`src/rtl/fb_scanout.sv`:
```
`default_nettype none
// ============================================================================
// Module   : fb_scanout
// Purpose  : Framebuffer read side and VGA timing generator. Walks the raster
//            one pixel per CLK_DIV clocks, issues one framebuffer read per
//            visible pixel and turns the returned RGB565 word into 4:4:4
//            colour. Sync outputs are aligned with the colour.
// Ports    : clk, rstn (async, active low)
//            src_addr/src_rd/src_data : framebuffer read port
//            test_en                  : colour-bar select (optional feature)
//            vga_r/g/b, vga_hs/vs     : VGA pins (syncs active low)
//            frame_start              : pulse with the read of pixel (0,0)
//            in_vblank                : line counter >= V_ACTIVE
// Options  : `define SCANOUT_TEST_PATTERN_EN builds the colour-bar generator;
//            without it test_en is ignored.
// Revision : 1.0 - initial release
// ============================================================================
module fb_scanout #(
  parameter int CLK_DIV  = 4,
  parameter int RD_LAT   = 2,
  parameter int H_ACTIVE = 640,
  parameter int H_FP     = 16,
  parameter int H_SYNC   = 96,
  parameter int H_BP     = 48,
  parameter int V_ACTIVE = 480,
  parameter int V_FP     = 10,
  parameter int V_SYNC   = 2,
  parameter int V_BP     = 33
) (
  input  logic        clk,
  input  logic        rstn,
  output logic [18:0] src_addr,
  output logic        src_rd,
  input  logic [15:0] src_data,
  input  logic        test_en,
  output logic [3:0]  vga_r,
  output logic [3:0]  vga_g,
  output logic [3:0]  vga_b,
  output logic        vga_hs,
  output logic        vga_vs,
  output logic        frame_start,
  output logic        in_vblank
);

  localparam int H_TOTAL = H_ACTIVE + H_FP + H_SYNC + H_BP;
  localparam int V_TOTAL = V_ACTIVE + V_FP + V_SYNC + V_BP;
  localparam int DIV_W   = (CLK_DIV > 1) ? $clog2(CLK_DIV) : 1;
  localparam int HW      = $clog2(H_TOTAL);
  localparam int VW      = $clog2(V_TOTAL);

  localparam logic [DIV_W-1:0] c_div_last = DIV_W'(CLK_DIV - 1);
  localparam logic [HW-1:0]    c_h_act    = HW'(H_ACTIVE);
  localparam logic [HW-1:0]    c_h_last   = HW'(H_TOTAL - 1);
  localparam logic [HW-1:0]    c_hs_beg   = HW'(H_ACTIVE + H_FP);
  localparam logic [HW-1:0]    c_hs_end   = HW'(H_ACTIVE + H_FP + H_SYNC - 1);
  localparam logic [VW-1:0]    c_v_act    = VW'(V_ACTIVE);
  localparam logic [VW-1:0]    c_v_last   = VW'(V_TOTAL - 1);
  localparam logic [VW-1:0]    c_vs_beg   = VW'(V_ACTIVE + V_FP);
  localparam logic [VW-1:0]    c_vs_end   = VW'(V_ACTIVE + V_FP + V_SYNC - 1);

  logic [DIV_W-1:0]  r_div;
  logic [HW-1:0]     r_h;
  logic [HW-1:0]     r_h_d;
  logic [VW-1:0]     r_v;
  logic [VW-1:0]     r_v_d;
  logic [18:0]       r_lin;
  logic              r_act_d;
  logic [RD_LAT-1:0] r_rd_pipe;
  logic [11:0]       r_hold;

  logic        w_tick;
  logic        w_active;
  logic        w_h_last;
  logic        w_v_last;
  logic        w_fetch;
  logic [11:0] w_rgb_in;
  logic [11:0] w_pix;
  logic [11:0] w_colour;
  logic        w_unused;

  assign w_tick    = (r_div == c_div_last);
  assign w_h_last  = (r_h == c_h_last);
  assign w_v_last  = (r_v == c_v_last);
  assign w_active  = (r_h < c_h_act) && (r_v < c_v_act);
  assign in_vblank = (r_v >= c_v_act);

  // RGB565 -> 4:4:4 by taking the top four bits of each channel
  assign w_rgb_in = {src_data[15:12], src_data[10:7], src_data[4:1]};

  // When RD_LAT == CLK_DIV-1 the data lands on the output tick itself, so it
  // is taken straight from the bus instead of the hold register.
  assign w_pix = r_rd_pipe[RD_LAT-1] ? w_rgb_in : r_hold;

`ifdef SCANOUT_TEST_PATTERN_EN
  logic [2:0]  w_bar;
  logic [11:0] w_bar_rgb;

  always_comb begin
    w_bar = 3'd0;
    for (int k = 1; k < 8; k++) begin
      if (int'(r_h_d) >= k * 80) w_bar = 3'(k);
    end
  end

  // Bar order white, yellow, cyan, green, magenta, red, blue, black falls
  // out of the index bits: red = ~b1, green = ~b2, blue = ~b0.
  assign w_bar_rgb = {{4{~w_bar[1]}}, {4{~w_bar[2]}}, {4{~w_bar[0]}}};
  assign w_fetch   = ~test_en;
  assign w_colour  = !r_act_d ? 12'h000 : (test_en ? w_bar_rgb : w_pix);
  assign w_unused  = ^{src_data[11], src_data[6:5], src_data[0]};
`else
  assign w_fetch   = 1'b1;
  assign w_colour  = r_act_d ? w_pix : 12'h000;
  assign w_unused  = ^{test_en, src_data[11], src_data[6:5], src_data[0]};
`endif

  // Pixel-rate divider
  always_ff @(posedge clk or negedge rstn) begin
    if (!rstn) begin
      r_div <= '0;
    end else begin
      r_div <= w_tick ? '0 : r_div + 1'b1;
    end
  end

  // Raster counters, read issue and the one-tick delayed position/active flag
  always_ff @(posedge clk or negedge rstn) begin
    if (!rstn) begin
      r_h         <= '0;
      r_v         <= '0;
      r_h_d       <= '0;
      r_v_d       <= '0;
      r_act_d     <= 1'b0;
      r_lin       <= '0;
      src_addr    <= '0;
      src_rd      <= 1'b0;
      frame_start <= 1'b0;
    end else begin
      src_rd      <= 1'b0;
      frame_start <= 1'b0;
      if (w_tick) begin
        if (w_h_last) begin
          r_h <= '0;
          r_v <= w_v_last ? '0 : r_v + 1'b1;
        end else begin
          r_h <= r_h + 1'b1;
        end
        // The linear address follows the raster incrementally; it only has
        // to be rewound once per frame, at the last blanking position.
        if (w_h_last && w_v_last) begin
          r_lin <= '0;
        end else if (w_active) begin
          r_lin <= r_lin + 19'd1;
        end
        if (w_active) begin
          src_addr <= r_lin;
          src_rd   <= w_fetch;
        end
        frame_start <= (r_h == '0) && (r_v == '0);
        r_h_d       <= r_h;
        r_v_d       <= r_v;
        r_act_d     <= w_active;
      end
    end
  end

  // Read-data capture and output registers
  always_ff @(posedge clk or negedge rstn) begin
    if (!rstn) begin
      r_rd_pipe <= '0;
      r_hold    <= '0;
      vga_r     <= '0;
      vga_g     <= '0;
      vga_b     <= '0;
      vga_hs    <= 1'b1;
      vga_vs    <= 1'b1;
    end else begin
      r_rd_pipe <= (r_rd_pipe << 1) | RD_LAT'(src_rd);
      if (r_rd_pipe[RD_LAT-1]) r_hold <= w_rgb_in;
      if (w_tick) begin
        {vga_r, vga_g, vga_b} <= w_colour;
        vga_hs <= ~((r_h_d >= c_hs_beg) && (r_h_d <= c_hs_end));
        vga_vs <= ~((r_v_d >= c_vs_beg) && (r_v_d <= c_vs_end));
      end
    end
  end

endmodule
`default_nettype wire

```
`config.mk`:
```
export PLATFORM = asap7
export DESIGN_NAME = fb_scanout
export DESIGN_NICKNAME = d
export VERILOG_FILES = /design/src/rtl/fb_scanout.sv
export SDC_FILE = /design/constraint.sdc
export NUM_CORES = 1
export LEC_CHECK = 0
export BUFFER_PORTS_ARGS = -buffer_cell BUFx2_ASAP7_75t_R
export CAP_MARGIN = 40
export CORE_UTILIZATION = 60
export CORNER = TC
export DETAILED_ROUTE_END_ITERATION = 7
export GPL_ROUTABILITY_DRIVEN = 0
export PLACE_DENSITY = 0.94
export RECOVER_POWER = 100
export SKIP_CTS_REPAIR_TIMING = 1
export SYNTH_ARGS = -nofsm -noshare
export SYNTH_HDL_FRONTEND = slang
export SYNTH_SLANG_ARGS = --single-unit
```
`constraint.sdc`:
```
# times in ps, capacitances in fF
create_clock -name clk -period 959 [get_ports clk]
set_input_delay 0 -clock clk [delete_from_list [all_inputs] [get_ports clk]]
set_output_delay 0 -clock clk [all_outputs]
set_load 2 [all_outputs]
```
==> results.md, run 1 <==
- DP Wirelength: 865 µm
- Worst Path Arrival: between 700 and 800 ps
- Die height: around 13 µm
- Via density: ~6.9
- Core ar.: 118 µm²
- Layout cell share with drive strength beyond 1: 30.6%
- Run status: finished, violations left
- P_leak: between 60 and 70 nW
- Avg Inst Size Synth: approximately 0.16 µm²
- Wl on M2: 420 µm
- Setup Viol. Count Final: 0
- M3 wire length: about 710 µm
- Area contributors post-synth: DFFASRHQNx1 55%, NAND2x1 5.0%, OA21x2 4.9%
- Crit path launch: r_div[0]$_DFF_PN0_
- Hold crit path type: input port to register
- Final Hold Vio Count: 0
- Largest net degree at the start of global routing: a little over 60
- Max Root-Sink Buffers: 2
- Number of buffers created by CTS: 9
- Post-synth top area share: 55.5%
- Drt total wl: roughly 1300 µm
- FF/Latch Area: between 40 and 50 µm²
- Comb power frac: between 8 and 9%
- Post-Synthesis Cells: ~450
- Multi-input gate area: about 28 µm²
- GRT overflow: 0
- Max_slew headroom: -24.6%
- Initial Util: a little over 60%
- Drt wl/cell: between 1.5 and 2 µm
- Reg2reg setup slack: 293 ps
- Cells after DPL: 665
- Clk slew on worst S/H paths: 29 ps
- Failing checks: max-slew violations
- Net Sw Power: 0.0504 mW
- Flop pwr share: about 50%
- Core Rows: 40
- H-Tree Depth: 3
- Boundary Pins: 55
- Highest metal used: M5
- First-pass GRT wire length: ~2000 µm
- Clock Latency Late Sink: around 66 ps
- Worst VDD drop: 1.31 mV
- CP Max Fanout: between 40 and 50
- ANT nets after route: 0
- # nets final: between 600 and 700
- Fin crit share: a little over two thirds
- Number of clock sinks: 106
- Yosys reg bits: 106
- Die Area: roughly 170 µm²
- Die W: 13.0 µm
- Pwr Density: 1950 nW/µm²
- Tmin final: between 600 and 700 ps
- Cell area after synthesis: between 70 and 80 µm²
- Final Instance Count excl. Fillers: around 720
- Crit Path Category: register to register
- Antenna cells: 0
- Least-Margin Pin Slew: 399 ps
- Area Overhead vs Synth: 19.2%
- CTS tree: done
- Vias: 4990
- Clock skew: between 4 and 5 ps
- Vias in the first global route: between 4000 and 5000
- Post-synthesis async set-or-reset flop share: between 90% and 100%
- Commonest register cell after synthesis: DFFASRHQNx1
- Most frequent cell after synthesis: DFFASRHQNx1
- Hold Startpoint: src_data[12]
- Detailed Route Iter0 Violations: approximately 190
- Max-cap violations: 0
- M4 wire length: 142 µm
- PortBufs: just under 50
- CP endpoint kind: register
- Setup TNS: 0 ps
- Internal power: 0.118 mW
- Sequential-to-total area share from yosys stat: approximately 55%
- Netlist cell types: 34
- Most instantiated cells after synthesis: 106 x DFFASRHQNx1, 60 x INVx1, 41 x NAND2x1
- Total GRT Usage: just over 9%
- CP startpoint kind: register
- Capture point of the critical path: r_lin[10]$_DFFE_PN0P_
- Clk pwr share: about two fifths
- Leading area contributor after synthesis: DFFASRHQNx1
- Root Buffer: BUFx4
- Start of the worst register-to-register path: r_div[0]$_DFF_PN0_
- Synth warn: 1
- Required time worst endpoint: 1009 ps
- RSZ-0062 raised after global routing: no
- Achievable Freq: 1500 MHz
- R2R cell count: 6
- Max-slew violations: 47
- Fillers: 486
- Switching Fraction: 30.0%
- Pre-Repair DR Iteration Count: 4
- DRC Markers: 0
- Worst R2R End: r_lin[10]$_DFFE_PN0P_
[sequential cells by signal, summed over array words and instances, names as in the netlist, 2 cells and up]
register	count
r_lin	19
src_addr	19
r_hold	12
r_h	10
r_v	10
r_v_d	9
r_h_d	6
vga_b	4
vga_g	4
vga_r	4
r_div	2
r_rd_pipe	2
[final cells by class]
cell class	instances	share of cell area, %
clock buffers	13	1.71
well taps	80	2.70
repair buffers	93	7.85
tie cells	106	5.37
multi-input cells	262	32.5
flip-flops and latches	106	46.5
clock inverters	3	0.287
inverters	61	3.09
[routing by layer]
metal	vias up	global-route usage, %
M3	419	19.4
M7	-	0
M6	0	0
M4	36	2.20
M1	1777	-
M5	0	2.67
M2	2758	21.0
[worst min path at each step]
stage                                endpoint  cells after the start
after floorplan            vga_hs$_DFFE_PN1P_                      0
after global placement    r_hold[7]$_DFF_PN0_                      3
after detailed placement  r_hold[7]$_DFF_PN0_                      3
after CTS                 r_hold[7]$_DFF_PN0_                      3
after global routing      r_hold[8]$_DFF_PN0_                      5
final                     r_hold[8]$_DFF_PN0_                      5
[cell usage in the layout, fill, tap and decap left out, types with 7 or more instances in the layout]
master,instances
AND3x1,15
XOR2x2,11
NAND2x1,41
AND2x2,23
OR4x1,13
OR3x1,15
AO22x1,16
OAI21x1,9
OA21x2,35
OR2x2,7
NOR2x1,10
AND4x1,7
XNOR2x2,8
DFFASRHQNx1,106
BUFx4,9
AOI21x1,18
TIEHIx1,106
INVx1,61
BUFx2,95
[through the flow]
step	cell area (µm²)	util (%)	total power, mW	hold WS (ps)	setup slack (ps)
6_report	86.4	72.9	0.168	3.94	293
5_1_grt	86.4	72.9	0.174	0.0463	269
4_1_cts	83.3	70.3	0.165	-51.0	392
3_5_place_dp	81.5	68.9	0.0971	24.6	399
3_3_place_gp	81.5	68.9	0.0969	23.8	408
2_1_floorplan	77.0	-	0.0924	-26.7	638
[power groups by stage]
stage	combinational, mW	clock (mW)	sequential, mW
global route	0.0145	0.0751	0.0839
detailed placement	0.0103	0	0.0867
finish	0.0136	0.0705	0.0839
CTS	0.0104	0.0706	0.0839
global placement	0.0102	0	0.0867
floorplan	0.00574	0	0.0866
[critical path, cell delays in order (launching register included)]
cell         delay [ps]
DFFASRHQNx1          83
OR2x2                74
OR3x1               105
INVx1               208
AO31x2              102
AND5x1               46
OR3x1                18
[logic make-up (layout without fill, tap and decap cells)]
| logic type | Yosys count | in the layout | synth area share [%] |
|---|---|---|---|
| simple gates | 147 | 147 | 19.2 |
| flops | 106 | 106 | 55.5 |
| compound gates | 96 | 96 | 15.3 |
| buf+inv | 80 | 170 | 5.78 |
| xor+xnor | 19 | 19 | 4.21 |
| other cells | 1 | 106 | 0.0604 |
(Power assumes the default switching activity.)
==> run 2: changes to the inputs <==
--- a/config.mk
+++ b/config.mk
@@ -7,11 +7,11 @@
 export LEC_CHECK = 0
 export BUFFER_PORTS_ARGS = -buffer_cell BUFx2_ASAP7_75t_R
 export CAP_MARGIN = 40
-export CORE_UTILIZATION = 60
+export CORE_UTILIZATION = 59
 export CORNER = TC
 export DETAILED_ROUTE_END_ITERATION = 7
 export GPL_ROUTABILITY_DRIVEN = 0
-export PLACE_DENSITY = 0.94
+export PLACE_DENSITY = 0.93
 export RECOVER_POWER = 100
 export SKIP_CTS_REPAIR_TIMING = 1
 export SYNTH_ARGS = -nofsm -noshare
==> constraint.sdc (replaced) <==
# times in ps, capacitances in fF
create_clock -name clk -period 630 [get_ports clk]
set_input_delay 0 -clock clk [delete_from_list [all_inputs] [get_ports clk]]
set_output_delay 0 -clock clk [all_outputs]
set_load 2 [all_outputs]
==> results.md, run 2 (same netlist as run 1, synthesis figures left out) <==
- Fin util: 72.8% (-0.16 points)
- Required time worst endpoint: 680 ps (-328 ps)
- Pre-Repair DR Iteration Count: 4 (unchanged)
- Die height: 13.1 µm (+0.72%)
- First-pass GRT wire length: 2010 µm (-0.40%)
- CTS tree: done
- Achievable Freq: 2130 MHz (+42%)
- FF/Latch Area: 40.2 µm² (unchanged)
- Die W: 13.1 µm (+0.72%)
- Max-slew violations: 78 (+66%)
- Vias: 4898 (-1.8%)
- Boundary Pins: 55 (unchanged)
- Via density: 6.74 (-2.2%)
- Root Buffer: BUFx4
- Number of clock sinks: 106 (unchanged)
- Max Root-Sink Buffers: 2 (unchanged)
- Clock skew: 5.10 ps (+0.459 ps)
- Final Hold Vio Count: 0 (unchanged)
- DRC Markers: 0 (unchanged)
- Tmin final: 469 ps (-197 ps)
- Fillers: 447 (-8.0%)
- Worst VDD drop: 2.18 mV (+66%)
- Layout cell share with drive strength beyond 1: 31.1% (+0.48 points)
- Pwr Density: 2960 nW/µm² (+52%)
- H-Tree Depth: 3 (unchanged)
- Initial Util: 60.9% (-0.30 points)
- Vias in the first global route: 4281 (-1.7%)
- Drt wl/cell: 1.83 µm (+1.4%)
- P_leak: 61.9 nW (+0.56%)
- Setup Viol. Count Final: 0 (unchanged)
- Area Overhead vs Synth: 19.5%
- Max_slew headroom: -7.09% (+18 points)
- Clock Latency Late Sink: 67 ps (about the same)
- CP endpoint kind: register
- CP Max Fanout: 46 (unchanged)
- Clk slew on worst S/H paths: 31 ps (+2 ps)
- Fin crit share: 74.4% (+4.9 points)
- Drt total wl: 1330 µm (+1.8%)
- Failing checks: max-slew violations
- Run status: finished, violations left
- Die Area: 171 µm² (+1.4%)
- RSZ-0062 raised after global routing: no
- Crit Path Category: register to register
- Setup TNS: 0 ps (unchanged)
- DP Wirelength: 854 µm (-1.4%)
- Antenna cells: 0 (unchanged)
- Leading cell types in the layout, fill and taps excluded: 106 x DFFASRHQNx1, 106 x TIEHIx1, 96 x BUFx2
- Least-Margin Pin Slew: 343 ps (-56.1 ps)
- CP startpoint kind: register
- GRT overflow: 0 (unchanged)
- Largest net degree at the start of global routing: 78 (+26%)
- PortBufs: 49 (unchanged)
- Core ar.: 119 µm² (+0.49%)
- Detailed Route Iter0 Violations: 119 (-37%)
- Multi-input gate area: 28.0 µm² (unchanged)
- Worst Path Arrival: 519 ps (-197 ps)
- Number of buffers created by CTS: 9 (unchanged)
- Max-cap violations: 0 (unchanged)
- Overall power: 0.257 mW (+53%)
- Total GRT Usage: 9.12% (-0.084 points)
- # nets final: 661 (+0.46%)
- Hold crit path type: input port to register
- Core Rows: 40 (unchanged)
- ANT nets after route: 0 (unchanged)
- Biggest regs: r_lin (19), src_addr (19), r_hold (12)
-- run 2: cell count changes in the layout (fill, tap and decap cells not counted) --
| cell | before | now |
|---|---|---|
| BUFx10 | 2 | 1 |
| INVx2 | 0 | 1 |
| INVx3 | 2 | 0 |
| BUFx2 | 95 | 96 |
| INVx4 | 0 | 3 |
| INVx1 | 61 | 60 |
| INVx6 | 0 | 2 |
-- run 2: layout make-up --
type | instances | share of cell area, %
Sequential cell | 106 | 46.4
Multi-Input combinational cell | 262 | 32.4
Timing Repair Buffer | 96 | 8.08
Tie cell | 106 | 5.35
Inverter | 61 | 3.10
Tap cell | 80 | 2.69
Clock buffer | 10 | 1.30
Clock inverter | 6 | 0.690
-- run 2: where the power goes --
group          leakage, nW  internal (mW)  switching (mW)  total [mW]
logic                 43.1        0.00771          0.0132      0.0210
registers             16.7          0.127        0.000917       0.128
clock network         2.12         0.0382          0.0698       0.108
-- run 2: final timing paths --
check	cells after the start	from	slack (ps)	endpoint
setup / recovery	6	r_div[0]$_DFF_PN0_	161	r_lin[10]$_DFFE_PN0P_
hold / removal	5	src_data[4]	4	r_hold[3]$_DFF_PN0_
setup reg to reg	6	r_div[0]$_DFF_PN0_	161	r_lin[10]$_DFFE_PN0P_
hold reg to reg	1	r_rd_pipe[0]$_DFF_PN0_	47	r_rd_pipe[1]$_DFF_PN0_
max in group asynchronous	5	rstn	433	vga_vs$_DFFE_PN1P_
min in group asynchronous	5	rstn	11	r_hold[10]$_DFF_PN0_
-- run 2: metrics by stage --
step	cell area, µm²	cells	hold slack [ps]	setup slack (ps)
after floorplan	77.0	554	-26.7	309
after global placement	81.7	666	13.0	180
after detailed placement	81.7	666	13.7	173
after CTS	83.4	682	-64.2	168
after global routing	86.6	727	0.210	152
final	86.6	727	3.81	161
-- run 2: per-layer routing --
layer  GRT usage (%)  routed length [µm]  vias up
M7                 0                   0        -
M6                 0                   0        0
M5              3.13                  34        0
M4              2.16                 153       42
M3              18.8                 730      373
M2              20.9                 414     2700
M1                 -                   -     1783
-- run 2: worst max-delay path, cell delays in order (launching register included) --
cell         delay, ps
DFFASRHQNx1         84
OR2x2               78
OR3x1               52
INVx2               88
AO31x2              77
AND5x1              46
OR3x1               18
==> run 3: changes to the inputs <==
--- a/config.mk
+++ b/config.mk
@@ -5,13 +5,14 @@
 export SDC_FILE = /design/constraint.sdc
 export NUM_CORES = 1
 export LEC_CHECK = 0
+export ABC_AREA = 1
 export BUFFER_PORTS_ARGS = -buffer_cell BUFx2_ASAP7_75t_R
 export CAP_MARGIN = 40
-export CORE_UTILIZATION = 59
+export CORE_UTILIZATION = 54
 export CORNER = TC
 export DETAILED_ROUTE_END_ITERATION = 7
 export GPL_ROUTABILITY_DRIVEN = 0
-export PLACE_DENSITY = 0.93
+export PLACE_DENSITY = 0.9
 export RECOVER_POWER = 100
 export SKIP_CTS_REPAIR_TIMING = 1
 export SYNTH_ARGS = -nofsm -noshare
==> constraint.sdc (replaced) <==
# times in ps, capacitances in fF
create_clock -name clk -period 410 [get_ports clk]
set_input_delay 0 -clock clk [delete_from_list [all_inputs] [get_ports clk]]
set_output_delay 0 -clock clk [all_outputs]
set_load 2 [all_outputs]
==> results.md, run 3 <==
- Drt wl/cell: 1.68 µm (-8.2%)
- M3 wire length: 716 µm (-1.9%)
- Final Hold Vio Count: 0 (unchanged)
- CP startpoint kind: register
- DP Wirelength: 968 µm (+13%)
- Hold crit path type: input port to register
- Detailed Route Iter0 Violations: 139 (+17%)
- CTS tree: done
- Worst VDD drop: 1.77 mV (-19%)
- Pre-Repair DR Iteration Count: 4 (unchanged)
- Core ar.: 144 µm² (+21%)
- Wl on M2: 492 µm (+19%)
- Synth warn: 1 (unchanged)
- Hold slack: 5.74 ps (+1.94 ps)
- M4 wire length: 145 µm (-5.2%)
- Setup Viol. Count Final: 0 (unchanged)
- Setup TNS: 0 ps (unchanged)
- Avg Inst Size Synth: 0.148 µm² (-8.2%)
- Clock Latency Late Sink: 67 ps (about the same)
- Required time worst endpoint: 457 ps (-223 ps)
- Area Overhead vs Synth: 16.8%
- Clk slew on worst S/H paths: 30 ps (about the same)
- Drt total wl: 1380 µm (+3.8%)
- Fin crit share: 85.4% (+11 points)
- Core Rows: 44 (+10%)
- RSZ-0062 raised after global routing: no
- Die height: 14.2 µm (+8.5%)
- Achievable Freq: 2860 MHz (+34%)
- Highest metal used: M5
- DP Area: 90.1 µm² (+10%)
- Worst setup margin: 59.8 ps (-102 ps)
- Max_slew headroom: 32.7% (+40 points)
- Most frequent cell after synthesis: DFFASRHQNx1
- Least-Margin Pin Slew: 215 ps (-127 ps)
- Number of clock sinks: 106 (unchanged)
- Vias: 5164 (+5.4%)
- Place WS: 94.4 ps (-78.6 ps)
- Clock skew: 5.46 ps (+0.356 ps)
- Cells after DPL: 766 (+15%)
- Number of buffers created by CTS: 9 (unchanged)
- Biggest regs: r_lin (19), src_addr (19), r_hold (12)
- Post-Synthesis Cells: 542 (+21%)
- Pwr Density: 4060 nW/µm² (+37%)
- Netlist cell types: 32 (-5.9%)
- CP endpoint kind: register
- H-Tree Depth: 3 (unchanged)
- Total GRT Usage: 8.08% (-1.0 points)
- Most instantiated cells after synthesis: 106 x DFFASRHQNx1, 79 x INVx1, 78 x NOR2x1
- Tmin final: 350 ps (-118 ps)
- Commonest register cell after synthesis: DFFASRHQNx1
- CP Max Fanout: 9 (-80%)
- Area contributors post-synth: DFFASRHQNx1 50%, NOR2x1 8.5%, NAND2x1 6.9%
- Post-synth top area share: 50.0% (-5.4 points)
- Design Area, Final: 93.8 µm² (+8.3%)
- Sequential-to-total area share from yosys stat: 50.0% (-5.4 points)
- PortBufs: 49 (unchanged)
- Yosys reg bits: 106 (unchanged)
- First-pass GRT wire length: 2120 µm (+5.3%)
- Fillers: 639 (+43%)
- Cell area after synthesis: 80.3 µm² (+11%)
- Max-cap violations: 0 (unchanged)
- Vias in the first global route: 4623 (+8.0%)
- # nets final: 749 (+13%)
- ANT nets after route: 0 (unchanged)
- Initial Util: 55.6% (-5.2 points)
- Boundary Pins: 55 (unchanged)
- Antenna cells: 0 (unchanged)
- Crit Path Category: register to register
- GRT overflow: 0 (unchanged)
- Root Buffer: BUFx4
- Die W: 14.2 µm (+8.5%)
- Run status: completed
- Die Area: 202 µm² (+18%)
- Max-slew violations: 0 (-100%)
- DRC Markers: 0 (unchanged)
- Via density: 6.28 (-6.8%)
- Leading cell types in the layout, fill and taps excluded: 106 x DFFASRHQNx1, 106 x TIEHIx1, 94 x BUFx2
- Post-synthesis async set-or-reset flop share: 100% (unchanged)
- Worst Path Arrival: 398 ps (-121 ps)
- Max Root-Sink Buffers: 2 (unchanged)
- Layout cell share with drive strength beyond 1: 22.6% (-8.5 points)
- P_leak: 64.5 nW (+4.3%)
- Final Instance Count excl. Fillers: 822 (+13%)
- Leading area contributor after synthesis: DFFASRHQNx1
- Largest net degree at the start of global routing: 59 (-24%)
## run 3: path summary, 6_finish.rpt
| check | from | endpoint | slack (ps) | depth (start not counted) |
|---|---|---|---|---|
| setup reg to reg | r_div[0]$_DFF_PN0_ | r_lin[8]$_DFFE_PN0P_ | 60 | 8 |
| min in group asynchronous | rstn | r_hold[6]$_DFF_PN0_ | 9 | 5 |
| hold reg to reg | r_rd_pipe[0]$_DFF_PN0_ | r_rd_pipe[1]$_DFF_PN0_ | 47 | 1 |
| max in group asynchronous | rstn | r_lin[5]$_DFFE_PN0P_ | 197 | 7 |
| hold / removal | src_data[15] | r_hold[11]$_DFF_PN0_ | 6 | 5 |
| setup / recovery | r_div[0]$_DFF_PN0_ | r_lin[8]$_DFFE_PN0P_ | 60 | 8 |
## run 3: logic make-up after synthesis
group	Yosys count	synth area share, %
buf+inv	107	7.04
other cells	1	0.0545
compound gates	117	15.8
simple gates	198	24.5
flops	106	50.0
xor+xnor	13	2.60
## run 3: cell type report
class	instances	area, µm²	share of cell area, %
sequential	106	40.2	42.8
multi-input combinational	328	34.1	36.4
timing repair buffer	96	7.10	7.57
tie	106	4.64	4.94
inverter	83	3.65	3.89
tap	88	2.57	2.74
clock buffer	11	1.17	1.24
clock inverter	4	0.335	0.358
## run 3: metal layers
| layer | vias to the layer above | global-route usage [%] |
|---|---|---|
| M1 | 1963 | - |
| M6 | 0 | 0 |
| M7 | - | 0 |
| M4 | 31 | 2.17 |
| M5 | 0 | 2.09 |
| M3 | 320 | 16.8 |
| M2 | 2850 | 18.4 |
## run 3: worst max-delay path: stages, from the launching register on
cell and delay [ps]:
DFFASRHQNx1 78, NOR2x1 52, INVx1 33, NOR2x2 18, NAND2x1 27, OAI21x1 45
BUFx3 44, NAND2x1 16, AOI21x1 14
## run 3: where the power goes
| group | switching (mW) | total [mW] | internal [mW] |
|---|---|---|---|
| clock network | 0.0966 | 0.152 | 0.0551 |
| logic | 0.0204 | 0.0322 | 0.0118 |
| registers | 0.00142 | 0.196 | 0.195 |
| total | 0.118 | 0.380 | 0.262 |
## run 3: stage by stage
stage          utilization (%)  power, mW
2_1_floorplan                -      0.216
6_report                  65.0      0.380
5_1_grt                   65.0      0.392
3_5_place_dp              62.4      0.229
3_3_place_gp              62.1      0.227
4_1_cts                   63.5      0.375
